===== config.mk =====
export PLATFORM = ihp-sg13g2
export DESIGN_NAME = fir_mac_sequencer_flat
export DESIGN_NICKNAME = d
export VERILOG_FILES = /design/src/rtl/fir_mac_sequencer_if.sv /design/src/rtl/fir_mac_sequencer.sv /design/src/flat_wrapper.sv
export SDC_FILE = /design/constraint.sdc
export NUM_CORES = 1
export LEC_CHECK = 0
export BUFFER_PORTS_ARGS = -buffer_cell sg13g2_buf_2
export CAP_MARGIN = 20
export CORE_AREA = 25 25 88 91
export DETAILED_ROUTE_END_ITERATION = 8
export DIE_AREA = 0 0 113 116
export PLACE_DENSITY_LB_ADDON = 0.08
export SETUP_SLACK_MARGIN = 0.1
export SYNTH_ARGS = -nofsm -noshare
export SYNTH_HDL_FRONTEND = slang
export SYNTH_SLANG_ARGS = --single-unit

===== constraint.sdc =====
create_clock -name clk -period 3 [get_ports clk]
set_clock_uncertainty 0.05 [all_clocks]
set_input_delay 0.3 -clock clk [delete_from_list [all_inputs] [get_ports clk]]
set_output_delay 0.3 -clock clk [all_outputs]
set_load 0.01 [all_outputs]

===== src/rtl/fir_mac_sequencer_if.sv =====
// fir_mac_sequencer_if
// Handshake and control bundle between the FIR MAC sequencer and its
// surroundings (sample source, delay-line RAM, coefficient ROM, MAC unit,
// result consumer).
//   in_valid / in_ready   : sample offer / sample accepted this cycle
//   clear                 : request zeroing of the delay line
//   dwe / dzero / daddr   : delay-line write enable, zero-data select, address
//   caddr                 : coefficient address
//   mac_op                : MAC command (NOP=00, LOAD=01, ACC=10, CLR=11)
//   out_valid / out_ready : result complete / consumer takes result
//   busy                  : sequencer is not idle
// The sequencer connects through the master modport; the environment connects
// through the slave modport.
interface fir_mac_sequencer_if #(
    parameter int FADDRBITS = 3
);
    logic                 in_valid;
    logic                 in_ready;
    logic                 clear;
    logic                 dwe;
    logic                 dzero;
    logic [FADDRBITS-1:0] daddr;
    logic [FADDRBITS-1:0] caddr;
    logic [1:0]           mac_op;
    logic                 out_valid;
    logic                 out_ready;
    logic                 busy;

    modport master (
        input  in_valid, clear, out_ready,
        output in_ready, dwe, dzero, daddr, caddr, mac_op, out_valid, busy
    );

    modport slave (
        output in_valid, clear, out_ready,
        input  in_ready, dwe, dzero, daddr, caddr, mac_op, out_valid, busy
    );
endinterface


===== src/rtl/fir_mac_sequencer.sv =====
// fir_mac_sequencer
// Control sequencer for a single-MAC FIR filter. It zero-fills the sample
// delay line, accepts one sample at a time, then walks the NTAPS coefficient /
// delay-line address pairs (newest sample first) and issues the matching MAC
// commands one cycle later to cover the synchronous read latency of the
// memories. The finished result is held until the consumer takes it.
// Ports:
//   clk  : clock, all state updates on the rising edge
//   rst  : synchronous active-high reset
//   bus  : fir_mac_sequencer_if master modport (handshakes, memory addresses,
//          MAC command, busy)
module fir_mac_sequencer #(
    parameter int NTAPS     = 7,
    parameter int FADDRBITS = $clog2(NTAPS)
) (
    input  logic                    clk,
    input  logic                    rst,
    fir_mac_sequencer_if.master     bus
);

    localparam logic [1:0] OP_NOP  = 2'b00;
    localparam logic [1:0] OP_LOAD = 2'b01;
    localparam logic [1:0] OP_ACC  = 2'b10;
    localparam logic [1:0] OP_CLR  = 2'b11;

    localparam logic [FADDRBITS-1:0] LAST = FADDRBITS'(NTAPS - 1);
    localparam logic [FADDRBITS-1:0] ONE  = FADDRBITS'(1);

    typedef enum logic [2:0] {
        S_INIT,
        S_IDLE,
        S_MAC,
        S_DRAIN,
        S_DONE
    } state_t;

    state_t               state;
    logic [FADDRBITS-1:0] k;
    logic [FADDRBITS-1:0] wp;
    logic [FADDRBITS-1:0] base;
    logic [1:0]           op_p1;

    // Circular delay-line arithmetic. When k exceeds b the result is
    // b + NTAPS - k, written as b + (NTAPS-1-k) + 1 so that no intermediate
    // value leaves the FADDRBITS range.
    function automatic logic [FADDRBITS-1:0] wrap_sub(
        input logic [FADDRBITS-1:0] b,
        input logic [FADDRBITS-1:0] kk
    );
        if (kk > b)
            return b + (LAST - kk) + ONE;
        return b - kk;
    endfunction

    function automatic logic [FADDRBITS-1:0] wrap_inc(
        input logic [FADDRBITS-1:0] x
    );
        return (x == LAST) ? '0 : x + ONE;
    endfunction

    // Stage p0 -> p1: state, counters and the delayed MAC command.
    always_ff @(posedge clk) begin
        if (rst) begin
            state <= S_INIT;
            k     <= '0;
            wp    <= '0;
            base  <= '0;
            op_p1 <= OP_NOP;
        end else begin
            unique case (state)
                S_INIT: begin
                    op_p1 <= OP_NOP;
                    if (k == LAST) begin
                        k     <= '0;
                        wp    <= '0;
                        state <= S_IDLE;
                    end else begin
                        k <= k + ONE;
                    end
                end
                S_IDLE: begin
                    op_p1 <= OP_NOP;
                    if (bus.clear) begin
                        k     <= '0;
                        state <= S_INIT;
                    end else if (bus.in_valid) begin
                        base  <= wp;
                        wp    <= wrap_inc(wp);
                        k     <= '0;
                        state <= S_MAC;
                    end
                end
                S_MAC: begin
                    // Command follows the address by one cycle: the first tap
                    // loads the accumulator, the rest accumulate.
                    op_p1 <= (k == '0) ? OP_LOAD : OP_ACC;
                    if (k == LAST) begin
                        k     <= '0;
                        state <= S_DRAIN;
                    end else begin
                        k <= k + ONE;
                    end
                end
                S_DRAIN: begin
                    op_p1 <= OP_NOP;
                    state <= S_DONE;
                end
                S_DONE: begin
                    op_p1 <= OP_NOP;
                    if (bus.out_ready)
                        state <= S_IDLE;
                end
                default: begin
                    op_p1 <= OP_NOP;
                    state <= S_INIT;
                end
            endcase
        end
    end

    // Output decode: addresses and write strobes follow the current state
    // (and the handshake inputs while idle); mac_op comes from op_p1 except
    // during the zero fill, where CLR is issued directly.
    always_comb begin
        bus.in_ready  = 1'b0;
        bus.dwe       = 1'b0;
        bus.dzero     = 1'b0;
        bus.daddr     = '0;
        bus.caddr     = '0;
        bus.mac_op    = OP_NOP;
        bus.out_valid = 1'b0;
        bus.busy      = 1'b1;
        if (!rst) begin
            unique case (state)
                S_INIT: begin
                    bus.dwe    = 1'b1;
                    bus.dzero  = 1'b1;
                    bus.daddr  = k;
                    bus.mac_op = OP_CLR;
                end
                S_IDLE: begin
                    bus.busy     = 1'b0;
                    bus.in_ready = !bus.clear;
                    bus.dwe      = bus.in_valid && !bus.clear;
                    bus.daddr    = wp;
                    bus.mac_op   = op_p1;
                end
                S_MAC: begin
                    bus.caddr  = k;
                    bus.daddr  = wrap_sub(base, k);
                    bus.mac_op = op_p1;
                end
                S_DRAIN: begin
                    bus.mac_op = op_p1;
                end
                S_DONE: begin
                    bus.out_valid = 1'b1;
                    bus.mac_op    = op_p1;
                end
                default: begin
                    bus.mac_op = OP_NOP;
                end
            endcase
        end
    end

endmodule


===== src/flat_wrapper.sv =====
// flat-port wrapper written by rule: the top's interface ports become plain ports
module fir_mac_sequencer_flat 
#(
    parameter int NTAPS     = 7,
    parameter int FADDRBITS = $clog2(NTAPS)
)
  (clk, rst, bus_in_valid, bus_clear, bus_out_ready, bus_in_ready, bus_dwe, bus_dzero, bus_daddr, bus_caddr, bus_mac_op, bus_out_valid, bus_busy);
  fir_mac_sequencer_if #(.FADDRBITS(FADDRBITS)) bus_i ();
  input  logic clk;
  input  logic rst;
  input wire logic [$bits(bus_i.in_valid)-1:0] bus_in_valid;
  input wire logic [$bits(bus_i.clear)-1:0] bus_clear;
  input wire logic [$bits(bus_i.out_ready)-1:0] bus_out_ready;
  output wire logic [$bits(bus_i.in_ready)-1:0] bus_in_ready;
  output wire logic [$bits(bus_i.dwe)-1:0] bus_dwe;
  output wire logic [$bits(bus_i.dzero)-1:0] bus_dzero;
  output wire logic [$bits(bus_i.daddr)-1:0] bus_daddr;
  output wire logic [$bits(bus_i.caddr)-1:0] bus_caddr;
  output wire logic [$bits(bus_i.mac_op)-1:0] bus_mac_op;
  output wire logic [$bits(bus_i.out_valid)-1:0] bus_out_valid;
  output wire logic [$bits(bus_i.busy)-1:0] bus_busy;
  assign bus_i.in_valid = bus_in_valid;
  assign bus_i.clear = bus_clear;
  assign bus_i.out_ready = bus_out_ready;
  assign bus_in_ready = bus_i.in_ready;
  assign bus_dwe = bus_i.dwe;
  assign bus_dzero = bus_i.dzero;
  assign bus_daddr = bus_i.daddr;
  assign bus_caddr = bus_i.caddr;
  assign bus_mac_op = bus_i.mac_op;
  assign bus_out_valid = bus_i.out_valid;
  assign bus_busy = bus_i.busy;
  fir_mac_sequencer #(.NTAPS(NTAPS), .FADDRBITS(FADDRBITS)) u_core (.clk(clk), .rst(rst), .bus(bus_i));
endmodule

===== ihp-sg13g2_excerpts/config.mk =====
# From ihp-sg13g2/config.mk (excerpt)
# The design's config.mk overrides what is set with ?=.
export DONT_USE_CELLS += \
sg13g2_lgcp_1 \
sg13g2_sighold \
sg13g2_slgcp_1 \
sg13g2_dfrbp_2
export CORE_MARGIN ?= 17.5
export PLACE_DENSITY ?= 0.65
export MIN_ROUTING_LAYER    ?= Metal2
export MAX_ROUTING_LAYER    ?= Metal5

===== ihp-sg13g2_excerpts/tech.lef =====
# From ihp-sg13g2/lef/sg13g2_tech.lef (excerpt)
LAYER Metal2
  TYPE ROUTING ;
  DIRECTION VERTICAL ;
  PITCH 0.48 ;
  WIDTH 0.20 ;
END Metal2
LAYER Metal3
  TYPE ROUTING ;
  DIRECTION HORIZONTAL ;
  PITCH 0.42 ;
  WIDTH 0.20 ;
END Metal3
LAYER Metal4
  TYPE ROUTING ;
  DIRECTION VERTICAL ;
  PITCH 0.48 ;
  WIDTH 0.20 ;
END Metal4
LAYER Metal5
  TYPE ROUTING ;
  DIRECTION HORIZONTAL ;
  PITCH 0.42 ;
  WIDTH 0.20 ;
END Metal5
# From ihp-sg13g2/lef/sg13g2_stdcell.lef (excerpt)
SITE CoreSite
  CLASS CORE ;
  SIZE 0.48 BY 3.78 ;
END CoreSite

===== ihp-sg13g2_excerpts/setRC.tcl =====
# From ihp-sg13g2/setRC.tcl (excerpt)
# Resistance in kohm and capacitance in pF, per um of wire. Final timing uses extracted values instead.
set_layer_rc -layer Metal2 -resistance 2.53519E-03 -capacitance 1.69121E-04
set_layer_rc -layer Metal3 -resistance 1.54329E-03 -capacitance 1.82832E-04
set_layer_rc -layer Metal4 -resistance 6.31424E-04 -capacitance 1.66454E-04
set_layer_rc -layer Metal5 -resistance 6.84051E-04 -capacitance 8.57431E-05
set_wire_rc -signal -resistance 2.07259E-03 -capacitance 1.73072E-04
set_wire_rc -clock -resistance 2.48603E-03 -capacitance 1.44812E-04

===== ihp-sg13g2_excerpts/cells.lib =====
/* Parts of the Liberty data used for synthesis and timing (excerpt, values as in the source).
   Cells: for some kinds of gate, the type with the most instances after synthesis of run 1. It also
   covers part of the worst setup path after layout of run 1. Some of that path's arcs have their
   delay table, with only the index points near the path's slews and loads. The other tables are
   samples, cut to their first index points. Other cells, attributes and tables are omitted. */
/* ihp-sg13g2/lib/sg13g2_stdcell_typ_1p20V_25C.lib */
library (sg13g2_stdcell_typ_1p20V_25C) {
  delay_model : table_lookup;
  capacitive_load_unit (1,pf);
  leakage_power_unit : "1pW";
  time_unit : "1ns";
  voltage_unit : "1V";
  nom_temperature : 25;
  nom_voltage : 1.2;
  operating_conditions (sg13g2_stdcell_typ_1p20V_25C) {
    process : 1;
    temperature : 25;
    voltage : 1.2;
  }
  power_lut_template (POWER_7x7ds1) {
    variable_1 : input_transition_time;
    variable_2 : total_output_net_capacitance;
  }
  lu_table_template (TIMING_DELAY_7x7ds1) {
    variable_1 : input_net_transition;
    variable_2 : total_output_net_capacitance;
  }
  cell (sg13g2_a21oi_1) {
    area : 9.072;
    cell_leakage_power : 114.477;
    pin (Y) {
      direction : "output";
      function : "!((A1*A2)+B1)";
      internal_power () {
        related_pin : "B1";
        rise_power (POWER_7x7ds1) {
          index_1 ("0.0186, 0.0966, 0.174");
          index_2 ("0.001, 0.0234, 0.039");
          values ( \
            "0.00220478, 0.00264468, 0.0026041", \
            "0.00214634, 0.00240001, 0.00244723", \
            "0.00229774, 0.00232475, 0.00238325" \
          );
        }
      }
    }
    pin (A1) {
      direction : "input";
      capacitance : 0.00301392;
      rise_capacitance : 0.00298592;
      fall_capacitance : 0.00304192;
    }
    pin (A2) {
      direction : "input";
      capacitance : 0.00304949;
      rise_capacitance : 0.00309582;
      fall_capacitance : 0.00300316;
    }
    pin (B1) {
      direction : "input";
      capacitance : 0.00287829;
      rise_capacitance : 0.0029488;
      fall_capacitance : 0.00280779;
    }
  }
  cell (sg13g2_buf_1) {
    area : 7.2576;
    pin (X) {
      direction : "output";
      function : "A";
      timing () {
        related_pin : "A";
        timing_sense : positive_unate;
        timing_type : combinational;
        cell_rise (TIMING_DELAY_7x7ds1) {
          index_1 ("0.0186, 0.0966");
          index_2 ("0.001, 0.0234, 0.039");
          values ( \
            "0.0497009, 0.115315, 0.158891", \
            "0.0829743, 0.149228, 0.192875" \
          );
        }
      }
    }
    pin (A) {
      direction : "input";
      capacitance : 0.00226339;
      rise_capacitance : 0.00229273;
      fall_capacitance : 0.00223405;
    }
  }
  cell (sg13g2_dfrbpq_1) {
    area : 48.9888;
    pin (Q) {
      direction : "output";
      function : "IQ";
      timing () {
        related_pin : "CLK";
        timing_sense : non_unate;
        timing_type : rising_edge;
        cell_rise (TIMING_DELAY_7x7ds1) {
          index_1 ("0.0186, 0.0966");
          index_2 ("0.001, 0.0234, 0.039");
          values ( \
            "0.156312, 0.221556, 0.264872", \
            "0.193883, 0.259702, 0.303134" \
          );
        }
      }
    }
    pin (CLK) {
      direction : "input";
      capacitance : 0.00276968;
      rise_capacitance : 0.00296935;
      fall_capacitance : 0.00253673;
    }
    pin (D) {
      direction : "input";
      capacitance : 0.00141962;
      rise_capacitance : 0.00140953;
      fall_capacitance : 0.00142972;
    }
    pin (RESET_B) {
      direction : "input";
      capacitance : 0.00508666;
      rise_capacitance : 0.00509659;
      fall_capacitance : 0.00507838;
    }
    ff (IQ,IQN) {
      clear : "RESET_B'";
      clocked_on : "CLK";
      next_state : "D";
    }
  }
  cell (sg13g2_mux2_1) {
    area : 18.144;
    pin (X) {
      direction : "output";
      function : "(!S*A0)+(S*A1)";
      timing () {
        related_pin : "A1";
        timing_sense : positive_unate;
        timing_type : combinational;
        cell_fall (TIMING_DELAY_7x7ds1) {
          index_1 ("0.0186, 0.0966");
          index_2 ("0.001, 0.0234, 0.039");
          values ( \
            "0.0969935, 0.171768, 0.209285", \
            "0.128675, 0.204437, 0.242149" \
          );
        }
      }
    }
    pin (A0) {
      direction : "input";
      capacitance : 0.00278055;
      rise_capacitance : 0.00282301;
      fall_capacitance : 0.00273808;
    }
    pin (A1) {
      direction : "input";
      capacitance : 0.00288461;
      rise_capacitance : 0.0029269;
      fall_capacitance : 0.00284232;
    }
    pin (S) {
      direction : "input";
      capacitance : 0.00505031;
      rise_capacitance : 0.00509659;
      fall_capacitance : 0.00500403;
    }
  }
  cell (sg13g2_nand2_1) {
    area : 7.2576;
    cell_leakage_power : 81.2456;
    pin (Y) {
      direction : "output";
      function : "!(A*B)";
    }
    pin (A) {
      direction : "input";
      capacitance : 0.00288593;
      rise_capacitance : 0.00292764;
      fall_capacitance : 0.00284422;
    }
    pin (B) {
      direction : "input";
      capacitance : 0.00297812;
      rise_capacitance : 0.00309603;
      fall_capacitance : 0.0028602;
    }
  }
  cell (sg13g2_nor2_1) {
    area : 7.2576;
    cell_leakage_power : 82.9235;
    pin (Y) {
      direction : "output";
      function : "!(A+B)";
    }
    pin (A) {
      direction : "input";
      capacitance : 0.00304068;
      rise_capacitance : 0.00301218;
      fall_capacitance : 0.00306918;
    }
    pin (B) {
      direction : "input";
      capacitance : 0.00291906;
      rise_capacitance : 0.00299277;
      fall_capacitance : 0.00284534;
    }
  }
  cell (sg13g2_o21ai_1) {
    area : 9.072;
    cell_leakage_power : 126.64;
    pin (Y) {
      direction : "output";
      function : "!((A1+A2)*B1)";
      timing () {
        related_pin : "A2";
        timing_sense : negative_unate;
        timing_type : combinational;
        cell_rise (TIMING_DELAY_7x7ds1) {
          index_1 ("0.0186, 0.0966");
          index_2 ("0.001, 0.0234, 0.039");
          values ( \
            "0.0584838, 0.216364, 0.323736", \
            "0.0878974, 0.251992, 0.359716" \
          );
        }
      }
    }
    pin (A1) {
      direction : "input";
      capacitance : 0.00337155;
      rise_capacitance : 0.00346418;
      fall_capacitance : 0.00327892;
    }
    pin (A2) {
      direction : "input";
      capacitance : 0.0033406;
      rise_capacitance : 0.00352754;
      fall_capacitance : 0.00315366;
    }
    pin (B1) {
      direction : "input";
      capacitance : 0.00320963;
      rise_capacitance : 0.00329962;
      fall_capacitance : 0.00311964;
    }
  }
}

# The excerpt's cells in the synthesized netlist of run 1
# cell_type count total_area_um2
set synth_cells_by_type {}
lappend synth_cells_by_type {a21oi_1 19 172.4}
lappend synth_cells_by_type {o21ai_1 19 172.4}
lappend synth_cells_by_type {nand2_1 19 137.9}
lappend synth_cells_by_type {nor2_1 15 108.9}
lappend synth_cells_by_type {dfrbpq_1 14 685.8}
lappend synth_cells_by_type {mux2_1 3 54.4}
lappend synth_cells_by_type {buf_1 3 21.8}
lappend synth_cells_by_type {{types not in the excerpt (22)} 59 654.9}
lappend synth_cells_by_type {{all cells} 151 2008.5}

# Worst setup path after layout of run 1, arc by arc
# Extracted parasitics: loads include the wires, and delays are computed at the effective capacitance, not at the whole load.
dict set report layout_launch {
  path_type {register to output}
  launch_clk_at_ns 0.1713
}
# cell_type pins edges input_wire_delay_ns in_slew_ns load_cap_pF cell_delay_ns t_out_ns
set layout_arcs {}
lappend layout_arcs {dfrbpq_1 CLK->Q rise->rise 0.0000 0.0739 0.0056 0.1964 0.3677}
lappend layout_arcs {buf_1 A->X rise->rise 0.0000 0.0335 0.0345 0.1526 0.5203}
lappend layout_arcs {nand2b_2 B->Y rise->fall 0.0002 0.1459 0.0246 0.1264 0.6469}
lappend layout_arcs {o21ai_1 A1->Y fall->rise 0.0003 0.1032 0.0104 0.1648 0.8121}
lappend layout_arcs {xnor2_1 B->Y rise->fall 0.0001 0.1373 0.0032 0.0871 0.8993}
lappend layout_arcs {mux2_1 A1->X fall->fall 0.0000 0.0518 0.0046 0.1226 1.0219}
lappend layout_arcs {o21ai_1 A2->Y fall->rise 0.0000 0.0395 0.0030 0.0809 1.1028}
lappend layout_arcs {buf_2 A->X rise->rise 0.0000 0.0687 0.0146 0.1010 1.2039}
dict set report layout_path_end {
  t_arrival_ns 1.2041
  required_ns 2.6500
  slack_ns 1.4459
}

==> results.cfg, run 1 <==
[cells_and_area]
area_delta_synth_final_pct = 9.30
final_cell_area_um2 = 2200
n_antenna_cell = 0
final_util = 0.548
drive_above_1_share = 0.135
multi_input_area_um2 = 1110
seqCellArea_um2 = 686
layout.nets = 192
n_fill_cell = 263

[logic_synthesis]
ys.flop_type = dfrbpq_1
syn-mean-instance-area_um2 = 13.3
synth_top_area_share = 0.341
syn_area_um2 = 2010
synth.largest_area_cell = dfrbpq_1
synth.area.top_cells = dfrbpq_1 (34%), a21oi_1 (8.6%), o21ai_1 (8.6%)
ys.warnings.count = 1
syn_inst = 151
ys_ff_latch = 14
yosysSeqAreaShare = 0.341
synth_cell_types = 29

[global_route]
grt_pass1_vias = 1081
grt.overflow.total = 0
grt_max_degree = 9
grt_pass1_wl_um = 6170
antenna_found_initial = 0
grt_util_all_layers = 0.0407

[die]
die_x_um = 113
coreArea_um2 = 4010
tap_cells = 0
die_h_um = 116
start_util = 0.501
io_pins = 18
rows = 17
dieArea_um2 = 13100

[routing]
routed-wl-metal3_um = 1690
vias_per_cell = 5.91
highest_layer = Metal4
routedWlPerCell_um = 20.2
drc_errors = 0
antenna_left = 0
wirelength_um = 3730
dr.pass1.iters = 4
wl_metal2_um = 1930
drt_iter0_markers = 78
num_vias = 1093
metal4WireLength_um = 116

[place]
dp_hpwl_um = 3030
io_buffers = 17
place_area_um2 = 2170
place.gp.congestion = 0.502

[worst_setup_path]
r2r_start = u_core.state[2]$_SDFFE_PP0P_
path_cells = buf_1 > nand2b_2 > o21ai_1 > xnor2_1 > mux2_1 > o21ai_1 > buf_2
critPathBufInv = 2
end_kind = primary output
crit_family = buffers and inverters
crit_start = u_core.k[0]$_SDFFE_PP0P_
arrival_ns = 1.20
cpPeakStageDelay_ns = 0.20
cpMaxStageDelayCell = dfrbpq_1
cpMostUsedCell = o21ai_1
start_kind = flop
worstPathRequired_ns = 2.65
crit_type = flop to primary output
critPathMaxFanout = 8

[power]
p_sw_frac = 0.184
powerDensity_nw_per_um2 = 163
p_int_mw = 0.291
clockPowerShare = 0.162
total_power_mw = 0.357
leakage_nw = 115
combPwrFrac = 0.125
seqPwrFrac = 0.713
ir_drop_v = 0.00178
p_sw_mw = 0.0656

[sta]
fin_hold_ws_ns = 0.216
rsz0062_at_grt = no
drv_fanout = 0
slew_headroom = 0.908
finalWorstPathRequiredPeriod_ns = 1.55
tns_ns = 0
maxSlewViolCount = 0
finalHoldViolCount = 0
period_share = 0.518
fmax_mhz = 643
setup_violations = 0
worstMarginPinSlew_ns = 0.232

[clocking]
htreeDepth = 1
cts_tree = done
cts_resized = 0
cts_buffer_depth = 2
postCtsSetupBuffers = 0
cts_buffers = 3
root_buffer = buf_2
hold_buffers = 0
clkSlewWorstSetupHoldPaths_ns = 0.08
cts_num_sinks = 14
worstSkewPairLatency_ns = 0.18

[min_path]
hp-start = rst
worstHoldPathType = primary input to flop

[run]
timing.max_cap.violations = 0

[status]
status = finished clean
per-stage QoR:
step                      setup slack [ns]  instances
final                                 1.45        185
after global routing                  1.29        185
after CTS                             1.43        185
after detailed placement              1.65        182
after global placement                1.67        182
after floorplan                       1.85        164
worst reg2reg max path, stage by stage, from the launching register on:
cell	delay (ns)
dfrbpq_1	0.21
buf_1	0.15
nor2_2	0.16
nand3_1	0.25
o21ai_1	0.18
nor2b_1	0.15
nor3_1	0.05
registers in the layout, indices dropped and copies added, names as in the netlist:
register,cells
u_core.k,3
u_core.wp,3
u_core.state,3
u_core.base,3
u_core.op_p1,2
synthesized netlist by cell type (3+ instances only):
library cell,n
o21ai_1,19
and2_1,7
nand4_1,4
buf_1,3
nand2_1,19
nor2_1,15
buf_8,5
nand2b_1,6
nor2b_1,4
mux2_1,3
a21oi_1,19
nor3_1,5
nand3_1,3
dfrbpq_1,14
inv_1,6
per-layer routing:
layer / global-route usage / vias up
Metal2: 0.104 / 488
Metal3: 0.0627 / 26
Metal5: 0 / -
Metal1: - / 579
Metal4: 0.000352 / 0
cells in the final DEF (no fill, tap or decap):
master     n
buf_2     20
o21ai_1   19
nand2_1   19
a21oi_1   19
nor2_1    15
dfrbpq_1  14
tiehi     14
buf_1     11
and2_1     7
inv_1      6
nand2b_1   6
nor3_1     5
nand4_1    4
nor2b_1    4
nand3_1    3
mux2_1     3
nor2_2     2
a22oi_1    2
a21o_1     2
nor4_1     2
nand2b_2   1
xnor2_1    1
nor2b_2    1
nor3_2     1
a221oi_1   1
nand3b_1   1
or2_1      1
and3_1     1
final cells by class:
type,instances,share of cell area
clock buffer,3,0.0124
inverter,6,0.0149
multi-input combinational,120,0.507
sequential,14,0.312
tie,14,0.0463
timing repair buffer,28,0.107
kinds of logic after synthesis:
| family | Yosys count | synth area share |
|---|---|---|
| simple gates | 73 | 0.318 |
| flops | 14 | 0.341 |
| buf+inv | 16 | 0.100 |
| mux | 3 | 0.0271 |
| xor+xnor | 1 | 0.00723 |
| other cells | 1 | 0.00361 |
| compound gates | 43 | 0.202 |
power by group through the flow:
stage	combinational [mW]	sequential, mW	clock (mW)
after CTS	0.0445	0.254	0.0600
after global routing	0.0503	0.254	0.0665
after detailed placement	0.0443	0.260	0
after floorplan	0.0363	0.260	0
final	0.0448	0.255	0.0579
after global placement	0.0437	0.260	0
final timing paths:
kind / cells past startpoint / slack [ns] / to
worst min-delay path: 2 / 0.22 / u_core.k[2]$_SDFFE_PP0P_
worst min register to register: 1 / 0.23 / u_core.state[1]$_SDFFE_PP0P_
worst max register to register: 6 / 1.69 / u_core.wp[2]$_SDFFE_PP0P_
worst max-delay path: 7 / 1.45 / bus_daddr[2]
No activity file was read; power rests on OpenSTA's default activity.
==> run 2: changes to the inputs <==
==> constraint.sdc (replaced) <==
create_clock -name clk -period 1.57 [get_ports clk]
set_clock_uncertainty 0.05 [all_clocks]
set_input_delay 0.157 -clock clk [delete_from_list [all_inputs] [get_ports clk]]
set_output_delay 0.157 -clock clk [all_outputs]
set_load 0.01 [all_outputs]
==> run 2 against run 1 <==
Against the previous run: core utilization decreased by 0.18 points; critical path depth decreased by 1; non-clock buffer count decreased by 1; combinational power increased by 83%; global-route usage increased by 0.16 points; clock-buffer cell count unchanged; setup slack got worse by 1.2 ns; flip-flop and latch count unchanged; design area decreased by 0.33%; wire length increased by 0.24%; clock power increased by 95%; critical path type unchanged; largest power group unchanged.
==> results.cfg, run 2 (synthesis gave the netlist of run 1 again) <==
[status]
status = finished clean

[sta]
rsz0062_at_grt = yes
drv_fanout = 0
slew_headroom = 0.899
finalWorstPathRequiredPeriod_ns = 1.35
setup_violations = 0
fmax_mhz = 743
fin_hold_ws_ns = 0.107
worstMarginPinSlew_ns = 0.252
finalHoldViolCount = 0
maxSlewViolCount = 0
tns_ns = 0
period_share = 0.857

[power]
clockPowerShare = 0.165
total_power_mw = 0.683
powerDensity_nw_per_um2 = 312
combPwrFrac = 0.120
p_sw_frac = 0.186
leakage_nw = 119
seqPwrFrac = 0.715
p_sw_mw = 0.127
ir_drop_v = 0.00292
p_int_mw = 0.556

[global_route]
grt_pass1_vias = 1068
grt_pass1_wl_um = 6340
grt_util_all_layers = 0.0423
antenna_found_initial = 0
grt.overflow.total = 0
grt_max_degree = 9

[clocking]
cts_buffer_depth = 2
worstSkewPairLatency_ns = 0.19
postCtsSetupBuffers = 0
cts_num_sinks = 14
cts_resized = 0
cts_buffers = 3
hold_buffers = 0
cts_tree = done
root_buffer = buf_2
clkSlewWorstSetupHoldPaths_ns = 0.09
htreeDepth = 1

[cells_and_area]
final_cell_area_um2 = 2190
final_util = 0.546
n_antenna_cell = 0
drive_above_1_share = 0.136
area_delta_synth_final_pct = 8.94
final_cell_mix = buf_2 (20), o21ai_1 (19), nand2_1 (19), a21oi_1 (19), nor2_1 (15)
layout.nets = 191
final_common_cell = buf_2

[die]
die_x_um = 113
coreArea_um2 = 4010
die_h_um = 116
io_pins = 18
start_util = 0.501
rows = 17
tap_cells = 0
dieArea_um2 = 13100

[place]
io_buffers = 17
place.gp.congestion = 0.497
place_area_um2 = 2160
dp_hpwl_um = 3070

[routing]
num_vias = 1064
drt_iter0_markers = 46
routedWlPerCell_um = 20.3
wirelength_um = 3740
antenna_left = 0
drc_errors = 0
vias_per_cell = 5.78
dr.pass1.iters = 4

[worst_setup_path]
start_kind = flop
cp-endpoint = bus_daddr[0]
crit_start = u_core.k[1]$_SDFFE_PP0P_
r2r-end = u_core.wp[0]$_SDFFE_PP0P_
r2r.worst_path.cells = 6
crit_type = flop to primary output
arrival_ns = 1.14
end_kind = primary output
critPathMaxFanout = 6
worstPathRequired_ns = 1.36
r2r_start = u_core.state[2]$_SDFFE_PP0P_
r2r_setup_slack_ns = 0.32

[run]
timing.max_cap.violations = 0

[min_path]
worstHoldPathType = primary input to flop
run 2: metal layers:
metal	track usage	up-vias	wire, um
Metal1	-	578	-
Metal2	0.110	465	2040
Metal3	0.0638	21	1630
Metal4	0	0	66
Metal5	0	-	0
run 2: how the worst min path moves through the flow:
| stage | startpoint | to | slack [ns] | cells after the start |
|---|---|---|---|---|
| after detailed placement | u_core.base[2]$_SDFFE_PP0P_ | u_core.base[2]$_SDFFE_PP0P_ | 0.25 | 2 |
| after floorplan | bus_out_ready | u_core.state[2]$_SDFFE_PP0P_ | 0.23 | 3 |
| after CTS | bus_out_ready | u_core.state[2]$_SDFFE_PP0P_ | 0.11 | 4 |
| after global placement | u_core.base[2]$_SDFFE_PP0P_ | u_core.base[2]$_SDFFE_PP0P_ | 0.26 | 2 |
| final | bus_out_ready | u_core.state[2]$_SDFFE_PP0P_ | 0.11 | 4 |
| after global routing | bus_out_ready | u_core.state[2]$_SDFFE_PP0P_ | 0.12 | 4 |
run 2: power by group through the flow:
stage                     clock, mW  sequential, mW  combinational (mW)
after floorplan                   0           0.497              0.0693
after global placement            0           0.500              0.0809
after detailed placement          0           0.500              0.0817
after CTS                     0.118           0.488              0.0821
after global routing          0.129           0.488              0.0944
final                         0.113           0.488              0.0820
run 2: through the flow:
stage,instances,setup WS [ns]
after floorplan,164,0.568
after global placement,181,0.415
after detailed placement,181,0.368
after CTS,184,0.182
after global routing,184,0.0422
final,184,0.224
run 2: final cells by class:
| class | instances | area, um^2 |
|---|---|---|
| Fill cell | 252 | 1820 |
| Sequential cell | 14 | 686 |
| Timing Repair Buffer | 27 | 227 |
| Inverter | 6 | 32.7 |
| Tie cell | 14 | 102 |
| Clock buffer | 3 | 27.2 |
| Multi-Input combinational cell | 120 | 1110 |
run 2: critical path, cell delays in order, from the launching register on:
cell and delay [ns]:
dfrbpq_1 0.24, nor2b_1 0.22, nor2_1 0.07, o21ai_1 0.11, nand3_1 0.11, a21o_1 0.14
buf_2 0.09
